$ cat src/rtl/move_swap_engine.sv
// move_swap_engine: resolves two direct/indirect operands through a single-port memory and swaps the addressed words
module move_swap_engine #(
  parameter int ADDR_W = 8,
  parameter int DATA_W = 32,
  parameter int NFLAGS = 8,
  parameter int SEL_W = 3
) (
  input  logic              clk,
  input  logic              reset,
  input  logic              cmd_valid,
  output logic              cmd_ready,
  input  logic [ADDR_W-1:0] cmd_addr1,
  input  logic [ADDR_W-1:0] cmd_addr2,
  input  logic              cmd_ptr1,
  input  logic              cmd_ptr2,
  input  logic              cmd_cond_en,
  input  logic [SEL_W-1:0]  cmd_cond_sel,
  input  logic              cmd_cond_pol,
  input  logic [NFLAGS-1:0] flags_in,
  output logic              mem_req,
  output logic              mem_we,
  output logic [ADDR_W-1:0] mem_addr,
  output logic [DATA_W-1:0] mem_wdata,
  input  logic [DATA_W-1:0] mem_rdata,
  output logic              done_valid,
  input  logic              done_ready,
  output logic              done_skipped
);
  localparam logic [3:0] IDLE = 4'd0, P1_RD = 4'd1, P1_CAP = 4'd2, P2_RD = 4'd3, P2_CAP = 4'd4,
                         D1_RD = 4'd5, D1_CAP = 4'd6, D2_RD = 4'd7, D2_CAP = 4'd8,
                         WR1 = 4'd9, WR2 = 4'd10, RESP = 4'd11;
  logic [3:0] state;
  logic [ADDR_W-1:0] a1, a2;
  logic [DATA_W-1:0] d1, d2;
  logic p2, skipped, cond_true;
  always_comb cond_true = !cmd_cond_en ||
                          (int'(cmd_cond_sel) < NFLAGS && flags_in[cmd_cond_sel] == cmd_cond_pol);
  // a1/a2 hold the operand addresses until a pointer capture replaces them with the resolved location
  always_ff @(posedge clk)
    if (reset) begin
      state <= IDLE;
    end else begin
      case (state)
        IDLE: if (cmd_valid) begin
          a1 <= cmd_addr1;
          a2 <= cmd_addr2;
          p2 <= cmd_ptr2;
          skipped <= !cond_true;
          state <= !cond_true ? RESP : cmd_ptr1 ? P1_RD : cmd_ptr2 ? P2_RD : D1_RD;
        end
        P1_CAP: begin
          a1 <= mem_rdata[ADDR_W-1:0];
          state <= p2 ? P2_RD : D1_RD;
        end
        P2_CAP: begin
          a2 <= mem_rdata[ADDR_W-1:0];
          state <= D1_RD;
        end
        D1_CAP: begin
          d1 <= mem_rdata;
          state <= D2_RD;
        end
        D2_CAP: begin
          d2 <= mem_rdata;
          state <= WR1;
        end
        RESP: if (done_ready) state <= IDLE;
        default: state <= state + 4'd1;
      endcase
    end
  always_comb begin
    cmd_ready = state == IDLE && !reset;
    mem_req = state inside {P1_RD, P2_RD, D1_RD, D2_RD, WR1, WR2};
    mem_we = state inside {WR1, WR2};
    mem_addr = state inside {P1_RD, D1_RD, WR1} ? a1 : state inside {P2_RD, D2_RD, WR2} ? a2 : '0;
    mem_wdata = state == WR1 ? d2 : state == WR2 ? d1 : '0;
    done_valid = state == RESP;
    done_skipped = done_valid && skipped;
  end
endmodule
$ cat config.mk
export PLATFORM = asap7
export DESIGN_NAME = move_swap_engine
export DESIGN_NICKNAME = d
export VERILOG_FILES = /design/src/rtl/move_swap_engine.sv
export SDC_FILE = /design/constraint.sdc
export NUM_CORES = 1
export LEC_CHECK = 0
export ABC_CLOCK_PERIOD_IN_PS = 400
export BUFFER_PORTS_ARGS = -buffer_cell BUFx2_ASAP7_75t_R
export CAP_MARGIN = 20
export CORE_MARGIN = 2
export CORE_UTILIZATION = 59
export CORNER = BC
export DETAILED_ROUTE_END_ITERATION = 8
export PLACE_DENSITY = 0.87
export SLEW_MARGIN = 20
export SYNTH_ARGS = -nofsm -noshare
export SYNTH_HDL_FRONTEND = slang
export SYNTH_SLANG_ARGS = --single-unit
$ cat constraint.sdc
# times in ps, capacitances in fF
create_clock -name clk -period 400 [get_ports clk]
set_clock_uncertainty 5 [all_clocks]
set_input_delay 0 -clock clk [delete_from_list [all_inputs] [get_ports clk]]
set_output_delay 0 -clock clk [all_outputs]
set_load 10 [all_outputs]
# Yosys cells after proc, flatten, opt, wreduce, memory -nomap -nowiden
# Cells that the tools add are included.
# totals
register_bits,86
inputBits,67
# op_classes
n_addsub,1
order_cmp,1
eq_ne,14
n_mux,17
bitwise_logic,1
reduce_logical,19
# op_table
operator,count
$mux 32,2
$mux 8,4
$pmux 8 s2,2
$pmux 4 s6,1
$eq 4x3->1 const B,4
$eq 4x4->1 const B,4
$mux 4,3
$mux 3,3
$reduce_and 3->1,3
$eq 4x2->1 const B,2
$reduce_and 2->1,3
$reduce_bool 2->1,3
$reduce_bool 3->1,2
$reduce_bool 6->1,1
$add 4x1->4 const B,1
$eq 4x1->1 const B,1
$logic_not 4->1,1
$lt 3x4->1 const B,1
$bmux 1 s3,1
$logic_not 1->1,3
$logic_and 1x1->1,2
$ne 2x1->1 const B,1
$ne 2x2->1 const B,1
$eq 1x1->1,1
other kinds (3),3

# Longest topological paths before layout
# Gate-level depths: netlist of the first run.
# depth
ltp_word,7
mapped_depth,8

# Worst setup path before layout of the first run
# No wires, ideal clock.
# synth_timing
path_kind,register to output
from,register state[3]
to,output port mem_we
arrival_ps,180.8
slack_ps,214.2
stages_incl_launch_ff,6
cell_sequence,DFFHQNx1 BUFx3 OR4x1 BUFx2 BUFx3 NAND2x1
# synth_via
elab_chain_cells,2
elab_cells_between_ends,3
classes_between,2 x eq/ne; 1 x reduce/logical
# synth_rtl
element,line,source
"start, declared",32,logic [3:0] state;
"start signal, assigned",49,state <= !cond_true ? RESP : cmd_ptr1 ? P1_RD : cmd_ptr2 ? P2_RD : D1_RD;
"start signal, assigned",53,state <= p2 ? P2_RD : D1_RD;
"start signal, assigned",68,default: state <= state + 4'd1;
$eq 4x4->1,74,"mem_we = state inside {WR1, WR2};"
$reduce_bool 2->1 (*),74,
"end, declared",21,"output logic mem_we,"
# Every way passes the cells marked *; elsewhere a longest branch is shown, timed or not.

# Worst setup path after layout of the first run
# layout_timing
from,register state[2]
to,output port mem_we
# The elaborated chain is that of the path after synthesis.

==> metrics.txt, run 1 <==
TritonCTS clock tree=done; RSZ-0062 raised after global routing=false; vias per cell=6.75; Max Clock Freq=3180 MHz; Slew headroom=0.442; Synth cell types=24; minimum clock period=314 ps; detailed-router iteration count before antenna repair=4; final setup fails=0; Worst EP arrival=309 ps; PwrDens=22400 nW/um^2; worst skew pair latency=50 ps; proportion of layout cells with a drive suffix above 1=0.535; period utilization=0.785; GRT Total Usage=0.0920; post-CTS setup buffers=0; area occupied by multi-input gates=29.7 sq um; CP cell instances=INVx2, OR4x1, BUFx3, NAND2x1, BUFx2; total congestion overflow=0; total CTS buffers=9; Final HPWL DP=922 microns; Synth Net Count=505; Final Net Count=845; Setup crit start kind=flip-flop; commonest non-fill, non-tap cells in the layout=BUFx2 (368), DFFHQNx1 (86), AO21x1 (81); Post-Syn Area=59.4 sq um; Hold Fails Final Rpt=0; Ys Warns=1; CP required=395 ps; routed length per placed instance=2.13 microns; die height=14.0 microns; Port Buffers=111; row count=36; Slowest Stage Delay on Critical Path=69 ps; status=complete, no violations; Longest Clk Path Bufs=2; Top Ports=112; leakage=50.8 nW; first-pass GRT wire length=2370 microns; Antenna Nets Post-Route=0; Seq. cell area=25.1 sq um; IR drop worst, VDD=8580 uV; fillers=339; sequential element share of the synthesized area=0.422; setup_tns=0 ps; WS Path Type=reg2out; cells after synthesis=438; CTS H-tree lvls=3; Syn Area/Cell=0.136 sq um; clock-pin transition on the worst setup and hold timing paths=35 ps; worst min path class=in2reg; area grow syn2layout=45.6%; routed wire length=1820 microns; Initial DRC Count=105; Root Driver=BUFx2; n_diodes=0; CORE AREA=96.6 sq um; DRC viols=0; CP Max Fanout=33; Placer Congestion=0.545; leading cell type in the layout, fill and taps excluded=BUFx2; Worst Tran Pin Value=178 ps; Yosys reg bits=86; Final Util=0.896; worst-case register-to-register setup slack=117 ps; CP max-delay cell=DFFHQNx1; die area=197 sq um; CTS sink cnt=86; Max Transition Viols Final=0; pin count of the biggest net entering global routing=64; routed vias=5761; Die X=14.0 microns; Max-Cap Viols=0; Starting Density=0.615; number of global-route vias before repair=4861; Crit. End Element=output pin
[per-stage QoR]
stage	hold WS (ps)	total power, mW	setup slack [ps]	cell area [sq um]	std cells
3_5_place_dp	11.8	1.53	142	66.3	591
3_3_place_gp	11.6	1.51	148	66.3	591
6_report	3.88	1.94	85.8	86.5	854
2_1_floorplan	-1.42	1.45	214	59.4	438
5_1_grt	2.91	1.99	80.6	86.5	854
4_1_cts	-38.7	1.82	103	77.5	730
[kinds of logic (layout without fill, tap and decap cells)]
kind of cell           after synthesis  after routing  synth area share
AOI/OAI and AO/OA                  161            161             0.294
and+or+nand+nor                    138            138             0.206
DFF                                 86             86             0.422
buffers and inverters               53            397            0.0785
[repair_timing]
action	CTS	global route
setup endpoints to repair	0	0
gates resized for setup	0	0
hold buffers	124	124
endpoints found under the hold margin	86	40
[synthesized netlist by cell type]
library cell,n,area (sq um)
INVx1,16,0.700
AND2x2,5,0.437
INVx2,2,0.117
AOI21x1,9,1.05
AND4x1,4,0.408
AND3x1,12,1.05
NOR2x1,69,6.04
NAND2x1,31,2.71
DFFHQNx1,86,25.1
BUFx3,8,0.700
OR2x2,5,0.437
OA211x2,10,1.17
OR4x1,2,0.204
OA21x2,14,1.43
OAI22x1,42,6.12
AND2x4,1,0.146
AO21x1,81,7.09
INVx6,1,0.117
BUFx2,12,0.875
AO22x1,1,0.131
OAI21x1,4,0.467
OR3x1,9,0.787
BUFx6f,13,1.90
BUFx12f,1,0.262
[per-layer routing]
metal	wire length, microns	part of all wire	vias up	track usage
M4	203	0.11	90	0.0362
M7	0	0	-	0
M5	95	0.052	0	0.0377
M2	562	0.31	3019	0.184
M1	-	-	2190	-
M6	0	0	0	0
M3	961	0.53	462	0.190
[cell type report]
class                   instances  area share
clock buffers                  11      0.0177
multi-input cells             299       0.343
flip-flops and latches         86       0.290
well taps                      72      0.0243
inverters                      19      0.0108
clock inverters                 4     0.00708
repair buffers                363       0.307
[registers in the layout (all words and copies together) (netlist names)]
signal,flops
a2,8
d2,32
state,4
skipped,1
d1,32
p2,1
a1,8
[final timing paths]
path,end,depth (start not counted),from
max,mem_we,5,state[2]
min,d1[29],6,mem_rdata[29]
max reg2reg,d1[19],6,state[2]
min reg2reg,a2[4],2,a2[4]
[worst max-delay path: cells and delay by family (launching register included)]
family | cells | cell delay, ps
simple gates | 2 | 59
flops | 1 | 69
buf+inv | 3 | 101
[power by group]
group,internal (mW),leakage [nW],total (mW),switching (mW)
clock,0.106,1.62,0.234,0.128
combinational,0.439,36.5,0.912,0.473
sequential,0.621,12.7,0.795,0.174
total,1.17,50.8,1.94,0.775
Power figures use the tool's default switching activity.
==> inputs of run 2 (changes only) <==
--- a/config.mk
+++ b/config.mk
@@ -5,14 +5,14 @@
 export SDC_FILE = /design/constraint.sdc
 export NUM_CORES = 1
 export LEC_CHECK = 0
-export ABC_CLOCK_PERIOD_IN_PS = 400
+export ABC_CLOCK_PERIOD_IN_PS = 320
 export BUFFER_PORTS_ARGS = -buffer_cell BUFx2_ASAP7_75t_R
 export CAP_MARGIN = 20
 export CORE_MARGIN = 2
-export CORE_UTILIZATION = 59
+export CORE_UTILIZATION = 55
 export CORNER = BC
 export DETAILED_ROUTE_END_ITERATION = 8
-export PLACE_DENSITY = 0.87
+export PLACE_DENSITY = 0.82
 export SLEW_MARGIN = 20
 export SYNTH_ARGS = -nofsm -noshare
 export SYNTH_HDL_FRONTEND = slang
==> constraint.sdc (replaced) <==
# times in ps, capacitances in fF
create_clock -name clk -period 320 [get_ports clk]
set_clock_uncertainty 5 [all_clocks]
set_input_delay 0 -clock clk [delete_from_list [all_inputs] [get_ports clk]]
set_output_delay 0 -clock clk [all_outputs]
set_load 10 [all_outputs]
==> metrics.txt, run 2 (same netlist as run 1, synthesis figures left out) <==
row count=37 (was 36); Top Ports=112 (unchanged); worst skew pair latency=49 ps (was 50 ps); Max-Cap Viols=0 (unchanged); total CTS buffers=9 (unchanged); Die X=14.4 microns (was 14.0 microns); CTS resizes=0 (unchanged); biggest registers after layout=d1: 32 flops, d2: 32 flops (unchanged); Setup crit start kind=flip-flop (unchanged); placed cell area=66.7 sq um (was 66.3 sq um); Worst Tran Pin Value=109 ps (was 178 ps); CTS H-tree lvls=3 (unchanged); worst min path class=in2reg (unchanged); Hold Startpoint=cmd_cond_en (was mem_rdata[29]); first-pass GRT wire length=2250 microns (was 2370 microns); sequential power share=0.416 (was 0.410); period utilization=0.955; Final Instance Area=86.6 sq um (was 86.5 sq um); leakage=51.4 nW (was 50.8 nW); R2R depth=6 (unchanged); Crit. End Element=output pin (unchanged); Final Net Count=847 (was 845); CP required=315 ps (was 395 ps); Routed M3 length=862 microns (was 961 microns); WS Path Type=reg2out (unchanged); PwrDens=27500 nW/um^2 (was 22400 nW/um^2); n_diodes=0 (unchanged); r2r startpoint=state[2] (unchanged); CP cell instances=INVx2, OR4x1, BUFx6f, OAI22x1, BUFx2 (was INVx2, OR4x1, BUFx3, NAND2x1, BUFx2); Internal=1.45 mW (was 1.17 mW); die height=14.4 microns (was 14.0 microns); CP max-delay cell=DFFHQNx1 (unchanged); Worst EP arrival=301 ps (was 309 ps); clock-pin transition on the worst setup and hold timing paths=32 ps (was 35 ps); routed length per placed instance=1.97 microns (was 2.13 microns); WL M2=549 microns (was 562 microns); total congestion overflow=0 (unchanged); post-CTS setup buffers=0 (unchanged); total design power=2.38 mW (was 1.94 mW); routed wire length=1690 microns (was 1820 microns); Comb pwr share=0.470 (about the same); Antenna Nets Post-Route=0 (unchanged); Starting Density=0.577 (was 0.615); fillers=385 (was 339); Longest Clk Path Bufs=2 (unchanged); hold path endpoint=skipped (was d1[29]); number of global-route vias before repair=4600 (was 4861); TritonCTS clock tree=done (unchanged); pin count of the biggest net entering global routing=64 (unchanged); min setup slack post-route=14.4 ps (was 85.8 ps); Slew headroom=0.661 (was 0.442); Placer Congestion=0.534 (was 0.545); Root Driver=BUFx2 (unchanged); Hold Path Depth=7 (was 6); GRT Total Usage=0.0821 (was 0.0920); CP Max Fanout=13 (was 33); worst-case register-to-register setup slack=57 ps (was 117 ps); area grow syn2layout=45.8% (was 45.6%); commonest non-fill, non-tap cells in the layout=BUFx2 (369), DFFHQNx1 (86), AO21x1 (81) (was BUFx2 (368), DFFHQNx1 (86), AO21x1 (81)); Max Transition Viols Final=0 (unchanged); clock group share of total power=0.114 (was 0.121); status=complete, no violations (unchanged); CTS hold repair buffers=124 (unchanged); R2R Path End=d1[11] (was d1[19]); proportion of layout cells with a drive suffix above 1=0.536 (was 0.535); Final HPWL DP=960 microns (was 922 microns); Initial DRC Count=137 (was 105); DRC viols=0 (unchanged); CTS sink cnt=86 (unchanged); vias per cell=6.44 (was 6.75); setup_tns=0 ps (unchanged); Hold Fails Final Rpt=0 (unchanged); Sw Share=0.393 (was 0.399); RSZ-0062 raised after global routing=false (unchanged); detailed-router iteration count before antenna repair=4 (unchanged); Max Clock Freq=3270 MHz; Post-Place Setup Slack=78.0 ps (was 142 ps); M4 WL=172 microns (was 203 microns); die area=207 sq um (was 197 sq um); minimum clock period=306 ps; Slowest Stage Delay on Critical Path=70 ps (was 69 ps); IR drop worst, VDD=11500 uV (was 8580 uV); Port Buffers=111 (unchanged); final setup fails=0 (unchanged); routed vias=5536 (was 5761); CORE AREA=103 sq um (was 96.6 sq um); leading cell type in the layout, fill and taps excluded=BUFx2 (unchanged); sw power=0.937 mW (was 0.775 mW)
-- run 2: how the worst max path moves through the flow --
stage                     startpoint       endpoint  cells past startpoint
after floorplan             state[3]         mem_we                      5
after global placement      state[2]   mem_wdata[0]                      5
after detailed placement    state[2]   mem_wdata[5]                      5
after CTS                   state[2]  mem_wdata[14]                      5
after global routing        state[2]  mem_wdata[11]                      5
final                       state[2]   mem_wdata[7]                      5
-- run 2: metal layers --
metal	vias to the layer above	GRT usage
M1	2195	-
M2	2849	0.169
M3	394	0.161
M4	96	0.0355
M5	2	0.0363
M6	0	0
M7	-	0
-- run 2: area by class of cell --
type	instances	area, sq um	area share
clock buffers	14	1.63	0.0188
inverters	19	0.933	0.0108
clock inverters	2	0.219	0.00252
repair buffers	365	26.9	0.311
well taps	74	2.16	0.0249
flip-flops and latches	86	25.1	0.289
multi-input cells	299	29.7	0.343
-- run 2: critical path, delay by kind of cell, from the launching register on --
family / cells / cell delay, ps
compound gates: 1 / 13
buf+inv: 3 / 96
flops: 1 / 70
simple gates: 1 / 65
-- run 2: stage by stage --
step | cells | utilization | hold slack, ps
6_report | 859 | 0.841 | 2.19
5_1_grt | 859 | 0.841 | -0.193
4_1_cts | 735 | 0.753 | -38.6
3_5_place_dp | 595 | 0.648 | 11.7
3_3_place_gp | 595 | 0.648 | 11.5
2_1_floorplan | 438 | - | -1.42
-- run 2: power by group through the flow --
| stage | Combinational (mW) | Sequential, mW | Clock (mW) |
|---|---|---|---|
| floorplan | 0.850 | 0.964 | 0 |
| global placement | 0.898 | 1.00 | 0 |
| detailed placement | 0.909 | 1.00 | 0 |
| CTS | 1.01 | 0.985 | 0.271 |
| global route | 1.16 | 1.00 | 0.283 |
| finish | 1.12 | 0.991 | 0.273 |
==> inputs of run 3 (changes only) <==
--- a/config.mk
+++ b/config.mk
@@ -5,6 +5,7 @@
 export SDC_FILE = /design/constraint.sdc
 export NUM_CORES = 1
 export LEC_CHECK = 0
+export ABC_AREA = 1
 export ABC_CLOCK_PERIOD_IN_PS = 320
 export BUFFER_PORTS_ARGS = -buffer_cell BUFx2_ASAP7_75t_R
 export CAP_MARGIN = 20
==> metrics.txt, run 3 <==
status=complete, no violations (unchanged); Antenna Nets Post-Route=0 (unchanged); Root Driver=BUFx2 (unchanged); R2R Path End=d2[22] (was d1[11]); WS Path Type=reg2out (unchanged); vias per cell=6.29 (was 6.44); biggest registers after layout=d1: 32 flops, d2: 32 flops (unchanged); n_diodes=0 (unchanged); post-synthesis async set-or-reset flop share=0 (unchanged); Max Clock Freq=3300 MHz (was 3270 MHz); number of global-route vias before repair=5267 (was 4600); DP Cell Count=695 (was 595); Post-Layout Cell Count=868 (was 859); die area=213 sq um (was 207 sq um); cell with the most instances after synthesis=INVx1 (was DFFHQNx1); PwrDens=24700 nW/um^2 (was 27500 nW/um^2); Crit. End Element=output pin (unchanged); Main synth FF type=DFFHQNx1 (unchanged); DRC viols=0 (unchanged); Hold Fails Final Rpt=0 (unchanged); leakage=46.9 nW (was 51.4 nW); Initial DRC Count=104 (was 137); worst-case register-to-register setup slack=73 ps (was 57 ps); Die X=14.6 microns (was 14.4 microns); area grow syn2layout=34.5% (was 45.8%); worst skew pair latency=48 ps (was 49 ps); Final Net Count=855 (was 847); row count=38 (was 37); IR drop worst, VDD=12400 uV (was 11500 uV); Setup crit start kind=flip-flop (unchanged); CP Max Fanout=33 (was 13); min setup slack post-route=17.0 ps (was 14.4 ps); Longest Clk Path Bufs=2 (unchanged); CTS H-tree lvls=3 (unchanged); RSZ-0062 raised after global routing=false (unchanged); CORE AREA=108 sq um (was 103 sq um); Synth cell types=25 (was 24); Worst Tran Pin Value=116 ps (was 109 ps); CTS sink cnt=86 (unchanged); commonest non-fill, non-tap cells in the layout=BUFx2 (279), INVx1 (115), NOR2x1 (112) (was BUFx2 (369), DFFHQNx1 (86), AO21x1 (81)); fillers=504 (was 385); leading cell type in the layout, fill and taps excluded=BUFx2 (unchanged); pin count of the biggest net entering global routing=45 (was 64); Hold Startpoint=cmd_ptr1 (was cmd_cond_en); minimum clock period=303 ps (was 306 ps); die height=14.6 microns (was 14.4 microns); routed length per placed instance=1.76 microns (was 1.97 microns); Worst EP arrival=298 ps (was 301 ps); proportion of layout cells with a drive suffix above 1=0.386 (was 0.536); Slew headroom=0.638 (was 0.661); post-CTS setup buffers=0 (unchanged); Yosys reg bits=86 (unchanged); Starting Density=0.572 (was 0.577); Worst setup startpoint=state[2] (unchanged); first-pass GRT wire length=2440 microns (was 2250 microns); routed wire length=1530 microns (was 1690 microns); final setup fails=0 (unchanged); worst min path class=in2reg (unchanged); routed vias=5456 (was 5536); Port Buffers=111 (unchanged); Synth area leaders=DFFHQNx1 (41%), NOR2x1 (16%), AO21x1 (14%) (was DFFHQNx1 (42%), AO21x1 (12%), OAI22x1 (10%)); r2r startpoint=state[2] (unchanged); largest area contributor in the netlist=DFFHQNx1 (unchanged); total CTS buffers=9 (unchanged); setup_tns=0 ps (unchanged); CP endpoint=mem_wdata[3] (was mem_wdata[7]); Placer Congestion=0.540 (was 0.534); Max Transition Viols Final=0 (unchanged); GRT Total Usage=0.0859 (was 0.0821); Top Ports=112 (unchanged); Post-Syn Area=61.8 sq um (was 59.4 sq um); TritonCTS clock tree=done (unchanged); period utilization=0.947 (was 0.955); Synth top area share=0.406 (was 0.422); total congestion overflow=0 (unchanged); sequential element share of the synthesized area=0.406 (was 0.422); R2R depth=6 (unchanged); Post-Place Setup Slack=75.2 ps (was 78.0 ps); clock-pin transition on the worst setup and hold timing paths=28 ps (was 32 ps); CP required=315 ps (about the same); Syn Area/Cell=0.116 sq um (was 0.136 sq um); Hold WS=0.978 ps (was 2.19 ps); Final HPWL DP=990 microns (was 960 microns); top cells by count, synth=INVx1 (115), NOR2x1 (112), AO21x1 (100) (was DFFHQNx1 (86), AO21x1 (81), NOR2x1 (69)); Ys Warns=1 (unchanged); Max-Cap Viols=0 (unchanged); Synth Net Count=601 (was 505); cells after synthesis=534 (was 438); detailed-router iteration count before antenna repair=4 (unchanged)
[run 3: cell count changes in the layout (fill, tap and decap cells not counted), sizes merged, moves of 24 or more]
cell   change
NAND2     -24
NOR2      +44
INV       +96
AO32      +32
OAI22     -34
BUF       -93
[run 3: cell families after synthesis]
kind of cell,Yosys count,share of synthesized area
flops,86,0.406
buf+inv,145,0.124
simple gates,143,0.212
compound gates,160,0.259
[run 3: worst min-delay path by stage]
stage	cells past startpoint	to	slack, ps
2_1_floorplan	1	p2	-1
3_3_place_gp	2	p2	13
3_5_place_dp	2	p2	14
4_1_cts	4	d2[3]	-20
5_1_grt	7	state[1]	0.6
6_report	7	state[1]	1
[run 3: layout make-up]
cell class                 count  area [sq um]  area share
multi-input combinational    303          29.3       0.352
inverter                     115          5.03      0.0605
sequential                    86          25.1       0.302
timing repair buffer         273          20.1       0.242
tap                           76          2.22      0.0267
clock inverter                 2         0.175     0.00211
clock buffer                  13          1.20      0.0144
[run 3: repair_timing]
action	CTS	global route
hold buffers	143	15
gates resized for setup	0	0
hold endpoints to repair	86	16
[run 3: metrics by stage]
step	power [mW]	area, sq um	util
final	2.05	83.1	0.769
after global routing	2.12	83.1	0.769
after CTS	2.04	82.0	0.759
after detailed placement	1.76	70.2	0.650
after global placement	1.75	70.2	0.650
after floorplan	1.67	61.8	-
[run 3: critical path, stage by stage, from the launching register on]
cell      delay, ps
DFFHQNx1         49
INVx1            23
NOR2x1           44
AND2x2           52
AO32x1           39
BUFx2            26
[run 3: routing by layer]
| layer | GRT usage | wire [microns] | vias up |
|---|---|---|---|
| M7 | 0 | 0 | - |
| M6 | 0 | 0 | 0 |
| M5 | 0.0328 | 85 | 0 |
| M4 | 0.0328 | 155 | 80 |
| M3 | 0.179 | 756 | 346 |
| M2 | 0.173 | 534 | 2815 |
| M1 | - | - | 2215 |
[run 3: report_power, final]
group | internal (mW) | switching [mW] | total, mW
clock network | 0.0823 | 0.138 | 0.220
registers | 0.765 | 0.0993 | 0.865
logic | 0.399 | 0.566 | 0.965
